`config.mk`:
```
export PLATFORM = ihp-sg13g2
export DESIGN_NAME = floating_point_aligner
export DESIGN_NICKNAME = d
export VERILOG_FILES = /design/src/rtl/floating_point_aligner.sv
export SDC_FILE = /design/constraint.sdc
export NUM_CORES = 1
export LEC_CHECK = 0
export ABC_AREA = 1
export BUFFER_PORTS_ARGS = -buffer_cell sg13g2_buf_2
export CORE_MARGIN = 18
export CORE_UTILIZATION = 54
export CTS_CLUSTER_DIAMETER = 30
export DETAILED_ROUTE_END_ITERATION = 8
export PLACE_DENSITY = 0.89
export SYNTH_ARGS = -nofsm -noshare
export SYNTH_HDL_FRONTEND = slang
export SYNTH_SLANG_ARGS = --single-unit
```
`constraint.sdc`:
```
create_clock -name clk -period 2.5 [get_ports clk]
set_input_delay 0.5 -clock clk [delete_from_list [all_inputs] [get_ports clk]]
set_output_delay 0.5 -clock clk [all_outputs]
set_load 0.1 [all_outputs]
```
`src/rtl/floating_point_aligner.sv`:
```
`default_nettype none
// ============================================================================
//  Module      : floating_point_aligner
//  Description : Aligns the mantissas of two unsigned IEEE-754 single values
//                (sign removed) to a common exponent. The mantissa with the
//                smaller effective exponent is logically right-shifted by up
//                to STEP bits per cycle until both share the larger exponent.
//                One operation is held at a time (IDLE -> SHIFT -> DONE).
//  Ports       : clk, reset (async, active-high)
//                a, b          [30:0] operands, [30:23] exponent, [22:0] frac
//                in_valid/in_ready      input handshake (ready only in IDLE)
//                a_mant, b_mant [23:0]  aligned mantissas incl. hidden bit
//                exp [7:0]              common exponent
//                out_valid/out_ready    output handshake
//  Revision    : 1.0 - initial release
// ============================================================================
module floating_point_aligner #(
    parameter int STEP = 1
) (
    input  logic        clk,
    input  logic        reset,
    input  logic [30:0] a,
    input  logic [30:0] b,
    input  logic        in_valid,
    output logic        in_ready,
    output logic [23:0] a_mant,
    output logic [23:0] b_mant,
    output logic [7:0]  exp,
    output logic        out_valid,
    input  logic        out_ready
);

    localparam logic [1:0] IDLE  = 2'd0;
    localparam logic [1:0] SHIFT = 2'd1;
    localparam logic [1:0] DONE  = 2'd2;

    localparam logic [4:0] C_STEP    = 5'(STEP);
    localparam logic [4:0] C_MAX_REM = 5'd24;

    logic [1:0] r_state;
    logic [1:0] w_next_state;
    logic [4:0] r_remaining;
    logic       r_target_a;
    logic       r_target_b;

    // ------------------------------------------------------------------
    // Operand decode for the accept cycle
    // ------------------------------------------------------------------
    logic [7:0] w_exp_a, w_exp_b;
    logic [7:0] w_eff_a, w_eff_b;
    logic       w_hid_a, w_hid_b;
    logic       w_a_smaller, w_b_smaller;
    logic [7:0] w_diff;
    logic [4:0] w_rem0;
    logic [4:0] w_k;

    assign w_exp_a = a[30:23];
    assign w_exp_b = b[30:23];
    assign w_hid_a = |w_exp_a;
    assign w_hid_b = |w_exp_b;
    // Denormals share the exponent of the smallest normal for alignment.
    assign w_eff_a = w_hid_a ? w_exp_a : 8'd1;
    assign w_eff_b = w_hid_b ? w_exp_b : 8'd1;

    assign w_a_smaller = (w_eff_a < w_eff_b);
    assign w_b_smaller = (w_eff_b < w_eff_a);
    assign w_diff      = w_a_smaller ? (w_eff_b - w_eff_a) : (w_eff_a - w_eff_b);
    // Shifting by 24 or more clears a 24-bit mantissa, so cap the count.
    assign w_rem0      = (w_diff > 8'd24) ? C_MAX_REM : w_diff[4:0];

    // Shift amount for this cycle: whatever is left, at most STEP.
    assign w_k = (r_remaining < C_STEP) ? r_remaining : C_STEP;

    // ------------------------------------------------------------------
    // FSM: state register
    // ------------------------------------------------------------------
    always_ff @(posedge clk or posedge reset) begin
        if (reset) begin
            r_state <= IDLE;
        end else begin
            r_state <= w_next_state;
        end
    end

    // ------------------------------------------------------------------
    // FSM: next-state logic
    // ------------------------------------------------------------------
    always_comb begin
        w_next_state = r_state;
        case (r_state)
            IDLE: begin
                if (in_valid) begin
                    w_next_state = (w_rem0 == 5'd0) ? DONE : SHIFT;
                end
            end
            SHIFT: begin
                if (r_remaining == w_k) begin
                    w_next_state = DONE;
                end
            end
            DONE: begin
                // out_ready only counts once the result is being presented.
                if (out_valid && out_ready) begin
                    w_next_state = IDLE;
                end
            end
            default: w_next_state = IDLE;
        endcase
    end

    // ------------------------------------------------------------------
    // FSM: outputs
    // ------------------------------------------------------------------
    always_comb begin
        in_ready = (r_state == IDLE);
    end

    // ------------------------------------------------------------------
    // Datapath
    // ------------------------------------------------------------------
    always_ff @(posedge clk or posedge reset) begin
        if (reset) begin
            a_mant      <= 24'd0;
            b_mant      <= 24'd0;
            exp         <= 8'd0;
            out_valid   <= 1'b0;
            r_remaining <= 5'd0;
            r_target_a  <= 1'b0;
            r_target_b  <= 1'b0;
        end else begin
            case (r_state)
                IDLE: begin
                    if (in_valid) begin
                        a_mant      <= {w_hid_a, a[22:0]};
                        b_mant      <= {w_hid_b, b[22:0]};
                        exp         <= (w_exp_a > w_exp_b) ? w_exp_a : w_exp_b;
                        r_remaining <= w_rem0;
                        r_target_a  <= w_a_smaller;
                        r_target_b  <= w_b_smaller;
                    end
                end
                SHIFT: begin
                    if (r_target_a) begin
                        a_mant <= a_mant >> w_k;
                    end
                    if (r_target_b) begin
                        b_mant <= b_mant >> w_k;
                    end
                    r_remaining <= r_remaining - w_k;
                end
                DONE: begin
                    // First DONE cycle presents the result; it is then held
                    // until the consumer takes it.
                    if (!out_valid) begin
                        out_valid <= 1'b1;
                    end else if (out_ready) begin
                        out_valid <= 1'b0;
                    end
                end
                default: begin
                    out_valid <= 1'b0;
                end
            endcase
        end
    end

endmodule
`default_nettype wire
```
# == Yosys cells after proc, flatten, opt, wreduce, memory -nomap -nowiden ==
# Index checks and enable logic that the tools add are counted.
# classes
n_addsub,3
magnitude_cmp,5
eq_ne,8
shift,2
mux,22
n_reduce_logical,12
# ops
op,count
2-to-1 mux 24 bit,4
one-hot mux 24 bit (2 select lines),2
>> shifter 24 x 5 -> 24 bit,2
2-to-1 mux 8 bit,4
less-than comparator 8 bit,2
OR reduction 8 bit,2
subtractor 8 bit,2
2-to-1 mux 5 bit,3
inequality test 2 bit (second input constant),5
one-hot mux 5 bit (2 select lines),1
AND reduction 3 bit,3
> comparator 8 x 5 -> 1 bit (second input constant),1
> comparator 8 bit,1
2-to-1 mux 2 bit,4
one-hot mux 2 bit (3 select lines),1
== test 5 bit,1
logical NOT 5 bit,1
less-than comparator 5 x 1 -> 1 bit (second input constant),1
subtractor 5 bit,1
AND reduction 2 bit,2
== test 2 x 1 -> 1 bit (second input constant),1
== test 2 bit (second input constant),1
logical NOT 2 bit,1
2-to-1 mux 1 bit,2
other kinds (4),4
# word_totals
register_bits,66
inputBits,66
out_inout_bits,58
elab_cells,60

# == Logic depth before layout (Yosys ltp) ==
# Gate-level depths: netlist of the first run.
# logic_depth
ltp_word,10
mapped_depth,20
mapped_depth_nobuf,20

# == Least setup slack after synthesis of the first run ==
# Ideal clock, no wire load.
# synth_path
path_type,register to register
startpoint,reg r_state[1]
endpoint,reg a_mant[1]
setup_time_ns,0.125
arrival_ns,1.720
required_ns,2.375
setup_slack_ns,0.655
path_stages_with_launch,10
path_buffers,2
period_less_slack_ns,1.845
cell_sequence,dfrbpq_1 -> nor2_1 -> nand2_1 -> inv_1 -> a21oi_1 -> nor2_1 -> buf_1 -> buf_1 -> nor2_1 -> a21oi_1
# synth_between
elab_chain_len,3
word_cells_on_any_way,7
classes_between,eq/ne: 3; mux: 1; reduce/logical: 3
# synth_lines
element,line,source
from (decl),40,logic [1:0] r_state;
from (signal assigned),81,r_state <= w_next_state;
logical NOT 2 bit *,--,
net in_ready,25,"output logic in_ready,"
inequality test 2 bit (no source line) or nonzero test 2 bit (tied branches),--,
AND reduction 3 bit (no source line),--,
to (signal assigned),134,"a_mant <= {w_hid_a, a[22:0]};"
to (signal assigned),144,a_mant <= a_mant >> w_k;
to (decl),26,"output logic [23:0] a_mant,"
# Mark *: on every way through the listed nets, which the timed path passes. The rest lies on a longest branch.
# A chain may end at the register's enable or synchronous reset.

# == Final worst setup path of the first run ==
# layout_path
startpoint,in a[26]
endpoint,reg r_state[1]
# layout_between
elab_chain_len,10
word_cells_on_any_way,12
classes_between,add/sub: 2; order compare: 2; mux: 6; reduce/logical: 2
# layout_lines
element,line,source
from (decl),22,"input logic [30:0] a,"
OR reduction 8 bit,59,assign w_hid_a = |w_exp_a;
2-to-1 mux 8 bit *,62,assign w_eff_a = w_hid_a ? w_exp_a : 8'd1;
subtractor 8 bit or less-than comparator 8 bit (tied branches),"67, 65",
2-to-1 mux 8 bit *,67,assign w_diff = w_a_smaller ? (w_eff_b - w_eff_a) : (w_eff_a - w_eff_b);
> comparator 8 x 5 -> 1 bit,69,assign w_rem0 = (w_diff > 8'd24) ? C_MAX_REM : w_diff[4:0];
2-to-1 mux 5 bit *,69,
logical NOT 5 bit *,93,w_next_state = (w_rem0 == 5'd0) ? DONE : SHIFT;
2-to-1 mux 2 bit *,93,
2-to-1 mux 2 bit *,92,if (in_valid) begin
one-hot mux 2 bit (3 select lines) *,90,case (r_state)
# Mark *: on every way between the ends. The rest lies on a longest branch, timed or not. The select of a mux whose other input is x is not followed.

==> results of run 1 <==
==> cell type report <==
type,instances,area share
Clock buffer,17,0.0445
Clock inverter,14,0.00864
Inverter,70,0.0488
Multi-Input combinational cell,357,0.368
Sequential cell,66,0.367
Timing Repair Buffer,167,0.163
==> registers in the layout (all words and copies together), names as in the netlist <==
register     flops
b_mant          24
r_target_a       1
r_target_b       1
r_state          2
r_remaining      5
exp              8
a_mant          24
out_valid        1
==> synthesized netlist by cell type (all sizes together) <==
master	instances	area share
xor2	1	0.0020
xnor2	2	0.0041
o21ai	34	0.043
nand2	54	0.063
and2	1	0.0013
a22oi	47	0.072
nand4	6	0.0092
dfrbpq	66	0.46
nand3	23	0.029
nor2	103	0.12
inv	70	0.061
nand2b	7	0.0097
buf	25	0.027
nor3	1	0.0013
nor4	2	0.0031
a21oi	72	0.093
a21o	4	0.0072
==> worst max-delay path, cell delays in order <==
cell	delay [ps]
buf_2	80
nor2_1	90
nand2_1	90
nor2_2	110
nor2_2	70
nand3_1	60
nand3_1	130
nand2_2	70
nand2_2	110
nand2_2	140
nand2_2	70
nand2_2	40
nand3_1	110
a21oi_2	150
nand4_1	140
nand2_1	70
nand2_2	50
nand2_2	30
==> logic make-up after synthesis <==
logic type      synth area share
flops                      0.456
xor+xnor                 0.00614
buf+inv                   0.0872
simple gates               0.236
compound gates             0.215
==> layer usage <==
metal,part of all wire,GRT usage,vias up
Metal4,0.036,0,0
Metal1,-,-,2126
Metal3,0.44,0.148,127
Metal2,0.52,0.251,1896
Metal5,0,0,-
==> worst paths after layout <==
path,from,endpoint,slack [ps]
min in group asynchronous,reset,a_mant[1],440
min,exp[2],exp[2],300
max in group asynchronous,reset,r_remaining[4],1360
min reg2reg,exp[2],exp[2],300
max,a[26],r_state[1],610
max reg2reg,r_state[0],b_mant[18],710
==> power by group <==
part / internal, mW / switching, mW
sequential: 2.18 / 0.249
clock: 0.498 / 0.310
combinational: 0.728 / 2.54
==> layout by cell type (no fill, tap or decap), types with 9 or more instances in the layout <==
cell      instances
a21oi_1          71
a22oi_1          47
buf_1            41
buf_2           126
buf_8            16
dfrbpq_1         66
inv_1            69
inv_2             9
nand2_1          39
nand2_2          15
nand3_1          23
nor2_1           77
nor2_2           26
o21ai_1          34
==> metrics by stage <==
stage               std cells  utilization
floorplan                 518            -
global placement          660        0.644
detailed placement        660        0.644
CTS                       691        0.681
global route              691        0.681
finish                    691        0.681
==> metrics.cfg, run 1 <==
[run_status]
status=finished with violations
violations=fanout limit

[synthesis]
ys_ff_latch=66
synth_warnings=1
syn_inst=518
synth.cell_area_mm2=0.00710
yosysSeqAreaShare=0.456
avgSynthCellArea_um2=13.7
synth_cell_types=24
synth_nets=584

[clock_network]
cts_resized=0
cts.sinks=66
hold_buffers=0
cts_tree=built
clock_path_buffers=2
htreeDepth=4
clkTransAtPathRegs_ps=30
postCtsSetupBuffers=0
cts_buffers=17
clock_latency_ps=330
clock_tree.root_cell=buf_4

[timing]
fin_crit_sh=0.754
worst_pin_slew_ps=335
max_freq_ghz=0.530
finalCriticalPeriod_ps=1890
setup-tns-final_ps=0
finalSetupViolCount=0
max_slew_margin=0.866
drv_fanout=1
hold_ws_ps=304
rsz0062_at_grt=false
setup_slack_ps=615
hold_viol=0
fin_skew_ps=3.31
slew_violations=0

[setup_path]
critPathArrivalTime_ps=2100
cp.required_ps=2710
end_kind=flip-flop
start_kind=input port
crit_fanout=7
worst-r2r-cell-count=8
crit_type=in2reg

[final_layout]
fin_nets=745
nFillCells=643
multi_input_area_mm2=0.00324
area_delta_synth_final_pct=24.2
drive_above_1_share=0.291
final_cell_area_mm2=0.00882
n_antenna_cell=0
regArea_mm2=0.00323

[placed_design]
dpl.hpwl_um=13400
dp_slack_ps=308
placed_cell_area_mm2=0.00835
gp_congestion=0.566
portBuffers=123

[route]
metal2_length_um=8550
first_pass_iters=5
drc=0
post_drt_wl_per_cell_um=23.8
vias=4149
dr.first_iter.drc_count=325
route.metal4.wl_um=593
routed_wl_um=16500
wl_metal3_um=7310
ant_nets=0
vias_per_cell=6.00

[global_route]
overflow=0
grt_pass1_wl_um=25300
grt_pass1_vias=4035
grt_max_degree=17
antenna_found_initial=0
grt_use_total=0.0968

[floorplan]
io_pins=124
die_area_mm2=0.0227
tap_cells=0
start_util=0.548
die_w_um=151
fp-row-count=30
fp.dieH_um=151
core_mm2=0.0130

[power]
total_power_mw=6.50
p_leak_nw=317
power_density_mw_per_mm2=738
ir_drop_mv=13.9

[run]
maxCapViolCount=0

[min_path]
hold_class=reg2reg
whs_path_depth=2

Note: power is estimated with default switching activity, not from simulation.
==> run 2: changes to the inputs <==
--- a/config.mk
+++ b/config.mk
@@ -5,13 +5,13 @@
 export SDC_FILE = /design/constraint.sdc
 export NUM_CORES = 1
 export LEC_CHECK = 0
-export ABC_AREA = 1
+export ABC_AREA = 0
 export BUFFER_PORTS_ARGS = -buffer_cell sg13g2_buf_2
 export CORE_MARGIN = 18
-export CORE_UTILIZATION = 54
+export CORE_UTILIZATION = 49
 export CTS_CLUSTER_DIAMETER = 30
 export DETAILED_ROUTE_END_ITERATION = 8
-export PLACE_DENSITY = 0.89
+export PLACE_DENSITY = 0.85
 export SYNTH_ARGS = -nofsm -noshare
 export SYNTH_HDL_FRONTEND = slang
 export SYNTH_SLANG_ARGS = --single-unit
==> constraint.sdc (replaced) <==
create_clock -name clk -period 1.5 [get_ports clk]
set_input_delay 0.3 -clock clk [delete_from_list [all_inputs] [get_ports clk]]
set_output_delay 0.3 -clock clk [all_outputs]
set_load 0.1 [all_outputs]
==> run 2 against run 1 <==
The flow finishes with violations (fanout limit, setup timing); global-route usage hardly changed; routed wire length is 12% higher; power is 74% higher; critical path depth is 7 lower; count of clock-buffer cells in the layout stayed put; area after synthesis is 2.9% higher; critical path type unchanged; critical endpoint unchanged; largest power group unchanged.
==> metrics.cfg, run 2 <==
[run_status]
status=finished with violations  ; unchanged
violations=fanout limit, setup timing  ; was fanout limit

[placed_design]
dpl.hpwl_um=14700  ; was 13400 µm
portBuffers=123  ; unchanged
placed_cells=698  ; was 660
gp_congestion=0.482  ; was 0.566

[final_layout]
fin_nets=794  ; was 745
final_util=0.660  ; was 0.681
final_common_cell=buf_1  ; was buf_2
layout_common_cells=buf_1, buf_2, dfrbpq_1  ; was buf_2, nor2_1, a21oi_1
area_delta_synth_final_pct=32.8  ; was 24.2%
fin_cells=740  ; was 691
top_regs=a_mant: 24 flops, b_mant: 24 flops, exp: 8 flops  ; unchanged
nFillCells=750  ; was 643
n_antenna_cell=0  ; unchanged
drive_above_1_share=0.236  ; was 0.291

[power]
p_int_mw=5.99  ; was 3.40 mW
power_density_mw_per_mm2=1170  ; was 738 mW/mm²
switching_share=0.471  ; was 0.477
clockPowerShare=0.118  ; was 0.124
p_sw_mw=5.34  ; was 3.10 mW
p_leak_nw=374  ; was 317 nW
ir_drop_mv=26.7  ; was 13.9 mV
seqPwrFrac=0.360  ; was 0.373
combPwrFrac=0.523  ; was 0.503

[timing]
hold_viol=0  ; unchanged
fin_skew_ps=3.55  ; was 3.31 ps
finalCriticalPeriod_ps=1670
worst_pin_slew_ps=232  ; was 335 ps
slew_violations=0  ; unchanged
finalSetupViolCount=7  ; was 0
setup_slack_ps=-168  ; was 615 ps
fin_crit_sh=1.11
max_freq_ghz=0.599
max_slew_margin=0.908  ; was 0.866
drv_fanout=1  ; unchanged
rsz0062_at_grt=true  ; was false

[clock_network]
htreeDepth=4  ; unchanged
clock_tree.root_cell=buf_4  ; unchanged
clock_path_buffers=2  ; unchanged
cts_buffers=17  ; unchanged
cts_tree=built  ; unchanged
clock_latency_ps=330  ; about the same
clkTransAtPathRegs_ps=30  ; about the same
cts.sinks=66  ; unchanged

[synthesis]
syn_inst=474  ; was 518
synth.cell_area_mm2=0.00730  ; was 0.00710 mm²
synth_nets=540  ; was 584
synth_warnings=1  ; unchanged
synth_most_common_cell=a21oi_1  ; was nor2_1
synthTopCellsByArea=dfrbpq_1, a21oi_1, a22oi_1  ; was dfrbpq_1, a21oi_1, nor2_1
synth_cell_types=34  ; was 24
ys_ff_latch=66  ; unchanged
avgSynthCellArea_um2=15.4  ; was 13.7 µm²
ys.flop_type=dfrbpq_1  ; unchanged
synthTopCellsByCount=a21oi_1, dfrbpq_1, nor2_1, a22oi_1, o21ai_1  ; was nor2_1, a21oi_1, dfrbpq_1, inv_1, a22oi_1
yosysSeqAreaShare=0.443  ; was 0.456
synth_top_area_share=0.443  ; was 0.456
yosysTopAreaCell=dfrbpq_1  ; unchanged

[floorplan]
die_area_mm2=0.0250  ; was 0.0227 mm²
fp.dieH_um=158  ; was 151 µm
die_w_um=158  ; was 151 µm
tap_cells=0  ; unchanged
core_mm2=0.0147  ; was 0.0130 mm²
fp-row-count=32  ; was 30
start_util=0.497  ; was 0.548
io_pins=124  ; unchanged

[route]
wl_metal3_um=7700  ; was 7310 µm
route.metal4.wl_um=1200  ; was 593 µm
first_pass_iters=4  ; was 5
routed_wl_um=18400  ; was 16500 µm
metal2_length_um=9480  ; was 8550 µm
vias=4507  ; was 4149
vias_per_cell=6.09  ; was 6.00
drc=0  ; unchanged
ant_nets=0  ; unchanged
dr.first_iter.drc_count=280  ; was 325
post_drt_wl_per_cell_um=24.9  ; was 23.8 µm

[setup_path]
cp.required_ps=1690  ; was 2710 ps
crit_type=in2reg  ; unchanged
reg2reg_to=a_mant[10]  ; was b_mant[18]
crit_fanout=4  ; was 7
r2r_start=r_remaining[1]  ; was r_state[0]
worst-r2r-cell-count=9  ; was 8
start_kind=input port  ; unchanged
end_kind=flip-flop  ; unchanged
critPathArrivalTime_ps=1850  ; was 2100 ps
reg2reg_slack_ps=140  ; was 710 ps

[min_path]
whs_path_depth=3  ; was 2
hold_class=in2reg  ; was reg2reg
hold_start=a[1]  ; was exp[2]
min_to=a_mant[1]  ; was exp[2]

[global_route]
grt_use_total=0.0966  ; was 0.0968
overflow=0  ; unchanged
antenna_found_initial=0  ; unchanged
grt_pass1_wl_um=27700  ; was 25300 µm
grt_max_degree=17  ; unchanged
grt_pass1_vias=4323  ; was 4035

[run]
maxCapViolCount=0  ; unchanged

## run 2: how the worst max path moves through the flow
stage / from / to / slack [ps] / depth (start not counted)
after global placement: b[24] / r_remaining[1] / -360 / 11
after global routing: b[28] / r_state[1] / -240 / 10
after floorplan: a[26] / r_state[0] / -290 / 10
after CTS: b[25] / r_state[1] / -90 / 11
after detailed placement: a[30] / r_state[0] / -450 / 10
final: b[25] / r_state[1] / -170 / 11
## run 2: power groups by stage
stage          combinational (mW)  sequential, mW  clock, mW
2_1_floorplan                1.97            6.49          0
3_3_place_gp                 5.70            4.05          0
3_5_place_dp                 5.84            4.09          0
4_1_cts                      5.90            4.07       1.35
5_1_grt                      6.28            4.15       1.44
6_report                     5.93            4.08       1.33
## run 2: layout make-up
class                      count  area, µm²  share of cell area
inverter                      18       99.8              0.0103
timing repair buffer         277       2380               0.245
sequential                    66       3230               0.333
clock inverter                14       76.2             0.00786
clock buffer                  17        392              0.0404
multi-input combinational    348       3520               0.363
## run 2: metal layers
layer   vias to the layer above  part of all wire  GRT usage
Metal1                     2263                 -          -
Metal2                     2036              0.51      0.260
Metal3                      203              0.42      0.138
Metal4                        5             0.065    0.00257
Metal5                        -            0.0014          0
## run 2: what timing repair did
| item | 4_1_cts | 5_1_grt |
|---|---|---|
| pin swaps | 21 | 5 |
| cloned | 0 | 0 |
| setup buffers | 10 | 4 |
| hold buffers | 0 | 0 |
| gates resized for setup | 10 | 10 |
| setup endpoints to repair | 7 | 15 |
## run 2: cells by family after synthesis
logic type	Yosys count	synth area share
compound gates	170	0.234
xor+xnor	11	0.0219
buf+inv	60	0.0818
flops	66	0.443
mux	15	0.0373
simple gates	152	0.182
## run 2: metrics by stage
stage	power, mW	hold WS [ps]	cell area [µm²]	TNS [ps]	worst slack [ps]
after CTS	11.3	179	9640	-364	-85.2
after floorplan	8.45	263	7310	-1980	-293
final	11.3	193	9700	-902	-168
after global routing	11.9	164	9700	-1390	-244
after detailed placement	9.93	277	9000	-4530	-452
after global placement	9.75	272	9000	-3350	-364
## run 2: worst max-delay path: stages
cell and delay (ps):
buf_16 60, nor4_2 210, buf_2 140, a21oi_2 60, nor4_2 180, o21ai_1 130, and3_1 120, or3_1 170
a221oi_1 180, nand4_1 180, o21ai_1 130
==> run 3: changes to the inputs <==
--- a/config.mk
+++ b/config.mk
@@ -7,10 +7,12 @@
 export LEC_CHECK = 0
 export ABC_AREA = 0
 export BUFFER_PORTS_ARGS = -buffer_cell sg13g2_buf_2
+export CORE_ASPECT_RATIO = 1.1
 export CORE_MARGIN = 18
 export CORE_UTILIZATION = 49
 export CTS_CLUSTER_DIAMETER = 30
 export DETAILED_ROUTE_END_ITERATION = 8
+export HOLD_SLACK_MARGIN = 0.15
 export PLACE_DENSITY = 0.85
 export SYNTH_ARGS = -nofsm -noshare
 export SYNTH_HDL_FRONTEND = slang
==> run 3 against run 2 <==
The flow still finishes with violations (fanout limit, setup timing); combinational power is 1% higher; sequential share of layout area is 0.84 points lower; die area hardly changed; register-to-register slack hardly changed; global-route usage is 0.59 points higher; maximum frequency is 0.49% lower; cell count is 1.9% higher; critical path type unchanged; critical endpoint unchanged.
==> metrics.cfg, run 3 (same netlist as run 2, synthesis figures left out) <==
[run_status]
status=finished with violations  ; unchanged
violations=fanout limit, setup timing  ; unchanged

[timing]
worst_pin_slew_ps=238  ; was 232 ps
max_slew_margin=0.905  ; was 0.908
setup_slack_ps=-177  ; was -168 ps
finalCriticalPeriod_ps=1680  ; was 1670 ps
rsz0062_at_grt=true  ; unchanged
finalSetupViolCount=7  ; unchanged
drv_fanout=1  ; unchanged
hold_viol=0  ; unchanged
slew_violations=0  ; unchanged
max_freq_ghz=0.596  ; was 0.599 GHz
fin_skew_ps=3.44  ; was 3.55 ps
fin_crit_sh=1.12  ; was 1.11

[setup_path]
reg2reg_to=b_mant[13]  ; was a_mant[10]
worst-r2r-cell-count=6  ; was 9
cp.required_ps=1700  ; was 1690 ps
end_kind=flip-flop  ; unchanged
endpoint=r_state[1]  ; unchanged
crit_fanout=4  ; unchanged
start_kind=input port  ; unchanged
r2r_start=r_state[0]  ; was r_remaining[1]
crit_type=in2reg  ; unchanged
critPathArrivalTime_ps=1870  ; was 1850 ps
crit_path_start=b[28]  ; was b[25]
reg2reg_slack_ps=140  ; about the same

[placed_design]
placed_cell_area_mm2=0.00897  ; was 0.00900 mm²
placed_cells=694  ; was 698
dpl.hpwl_um=15200  ; was 14700 µm
gp_congestion=0.589  ; was 0.482
portBuffers=123  ; unchanged

[route]
vias_per_cell=6.24  ; was 6.09
dr.first_iter.drc_count=507  ; was 280
ant_nets=0  ; unchanged
drc=0  ; unchanged
routed_wl_um=19100  ; was 18400 µm
first_pass_iters=4  ; unchanged
vias=4703  ; was 4507
post_drt_wl_per_cell_um=25.3  ; was 24.9 µm

[clock_network]
cts.sinks=66  ; unchanged
htreeDepth=4  ; unchanged
cts_tree=built  ; unchanged
clock_latency_ps=330  ; about the same
clock_path_buffers=2  ; unchanged
cts_buffers=17  ; unchanged
clkTransAtPathRegs_ps=30  ; about the same
hold_buffers=0  ; unchanged
clock_tree.root_cell=buf_4  ; unchanged

[global_route]
antenna_found_initial=0  ; unchanged
grtUsagemetal3=0.142  ; was 0.138
top_usage_layer=Metal2  ; unchanged
grtUsagemetal2=0.285  ; was 0.260
grt_use_total=0.102  ; was 0.0966
grt_max_degree=17  ; unchanged
grt_pass1_vias=4406  ; was 4323
overflow=0  ; unchanged
grt.metal4_usage=0.00301  ; was 0.00257
grt_pass1_wl_um=29500  ; was 27700 µm

[floorplan]
tap_cells=0  ; unchanged
die_area_mm2=0.0250  ; about the same
start_util=0.504  ; was 0.497
fp.dieH_um=164  ; was 158 µm
io_pins=124  ; unchanged
die_w_um=152  ; was 158 µm
core_mm2=0.0145  ; was 0.0147 mm²
fp-row-count=33  ; was 32

[final_layout]
final_common_cell=buf_1  ; unchanged
fin_cells=754  ; was 740
layout_common_cells=buf_1, buf_2, nor2_1, dfrbpq_1, a21oi_1  ; was buf_1, buf_2, dfrbpq_1
nFillCells=674  ; was 750
top_regs=a_mant: 24 flops, b_mant: 24 flops, exp: 8 flops  ; unchanged
n_antenna_cell=0  ; unchanged
drive_above_1_share=0.237  ; was 0.236
final_util=0.686  ; was 0.660
fin_nets=808  ; was 794
final_cell_area_mm2=0.00995  ; was 0.00970 mm²
area_delta_synth_final_pct=36.2  ; was 32.8%

[min_path]
hold_start=b[10]  ; was a[1]
hold_class=in2reg  ; unchanged

[power]
p_leak_nw=363  ; was 374 nW
ir_drop_mv=16.5  ; was 26.7 mV
power_density_mw_per_mm2=1150  ; was 1170 mW/mm²

[run]
maxCapViolCount=0  ; unchanged

[run 3: metal layers]
metal	vias up	routed length, µm
Metal1	2300	-
Metal2	2158	10100
Metal3	245	7700
Metal4	0	1290
Metal5	-	0
[run 3: worst min path at each step]
stage                             to  slack, ps  cells after the start
final                     b_mant[10]        190                      3
after global routing      a_mant[12]        170                      3
after CTS                 b_mant[15]        180                      3
after detailed placement      exp[1]        280                      2
after global placement    r_target_a        280                      2
after floorplan           r_target_a        260                      2
[run 3: layout make-up]
| class | instances | area, µm² | share of cell area |
|---|---|---|---|
| sequential | 66 | 3230 | 0.325 |
| inverter | 18 | 99.8 | 0.0100 |
| multi-input combinational | 348 | 3540 | 0.356 |
| clock buffer | 17 | 392 | 0.0394 |
| clock inverter | 14 | 76.2 | 0.00766 |
| timing repair buffer | 291 | 2600 | 0.262 |
[run 3: per-stage QoR]
step	power (mW)	TNS, ps	hold slack (ps)	setup slack [ps]
after floorplan	8.45	-1980	263	-293
after global placement	9.74	-3870	278	-387
after detailed placement	9.95	-4760	278	-462
after CTS	11.4	-298	183	-69.0
after global routing	12.0	-1740	169	-264
final	11.4	-982	194	-177
[run 3: repair_timing]
item | 4_1_cts | 5_1_grt
setup buffers | 24 | 5
hold endpoints to repair | 0 | 0
pin swaps | 21 | 13
setup endpoints to repair | 7 | 27
gates resized for setup | 24 | 9
[run 3: where the power goes]
part | internal, mW | switching, mW
clock | 0.831 | 0.509
sequential | 3.66 | 0.435
combinational | 1.53 | 4.46
total | 6.02 | 5.41
[run 3: critical path, cell delays in order]
cell and delay, ps:
buf_16 60, nor4_2 190, buf_1 130, a21oi_2 70, nor4_2 200, buf_1 120
nand2b_2 100, nand2_2 70, mux2_1 150, xor2_1 180, nand4_1 180, o21ai_1 120
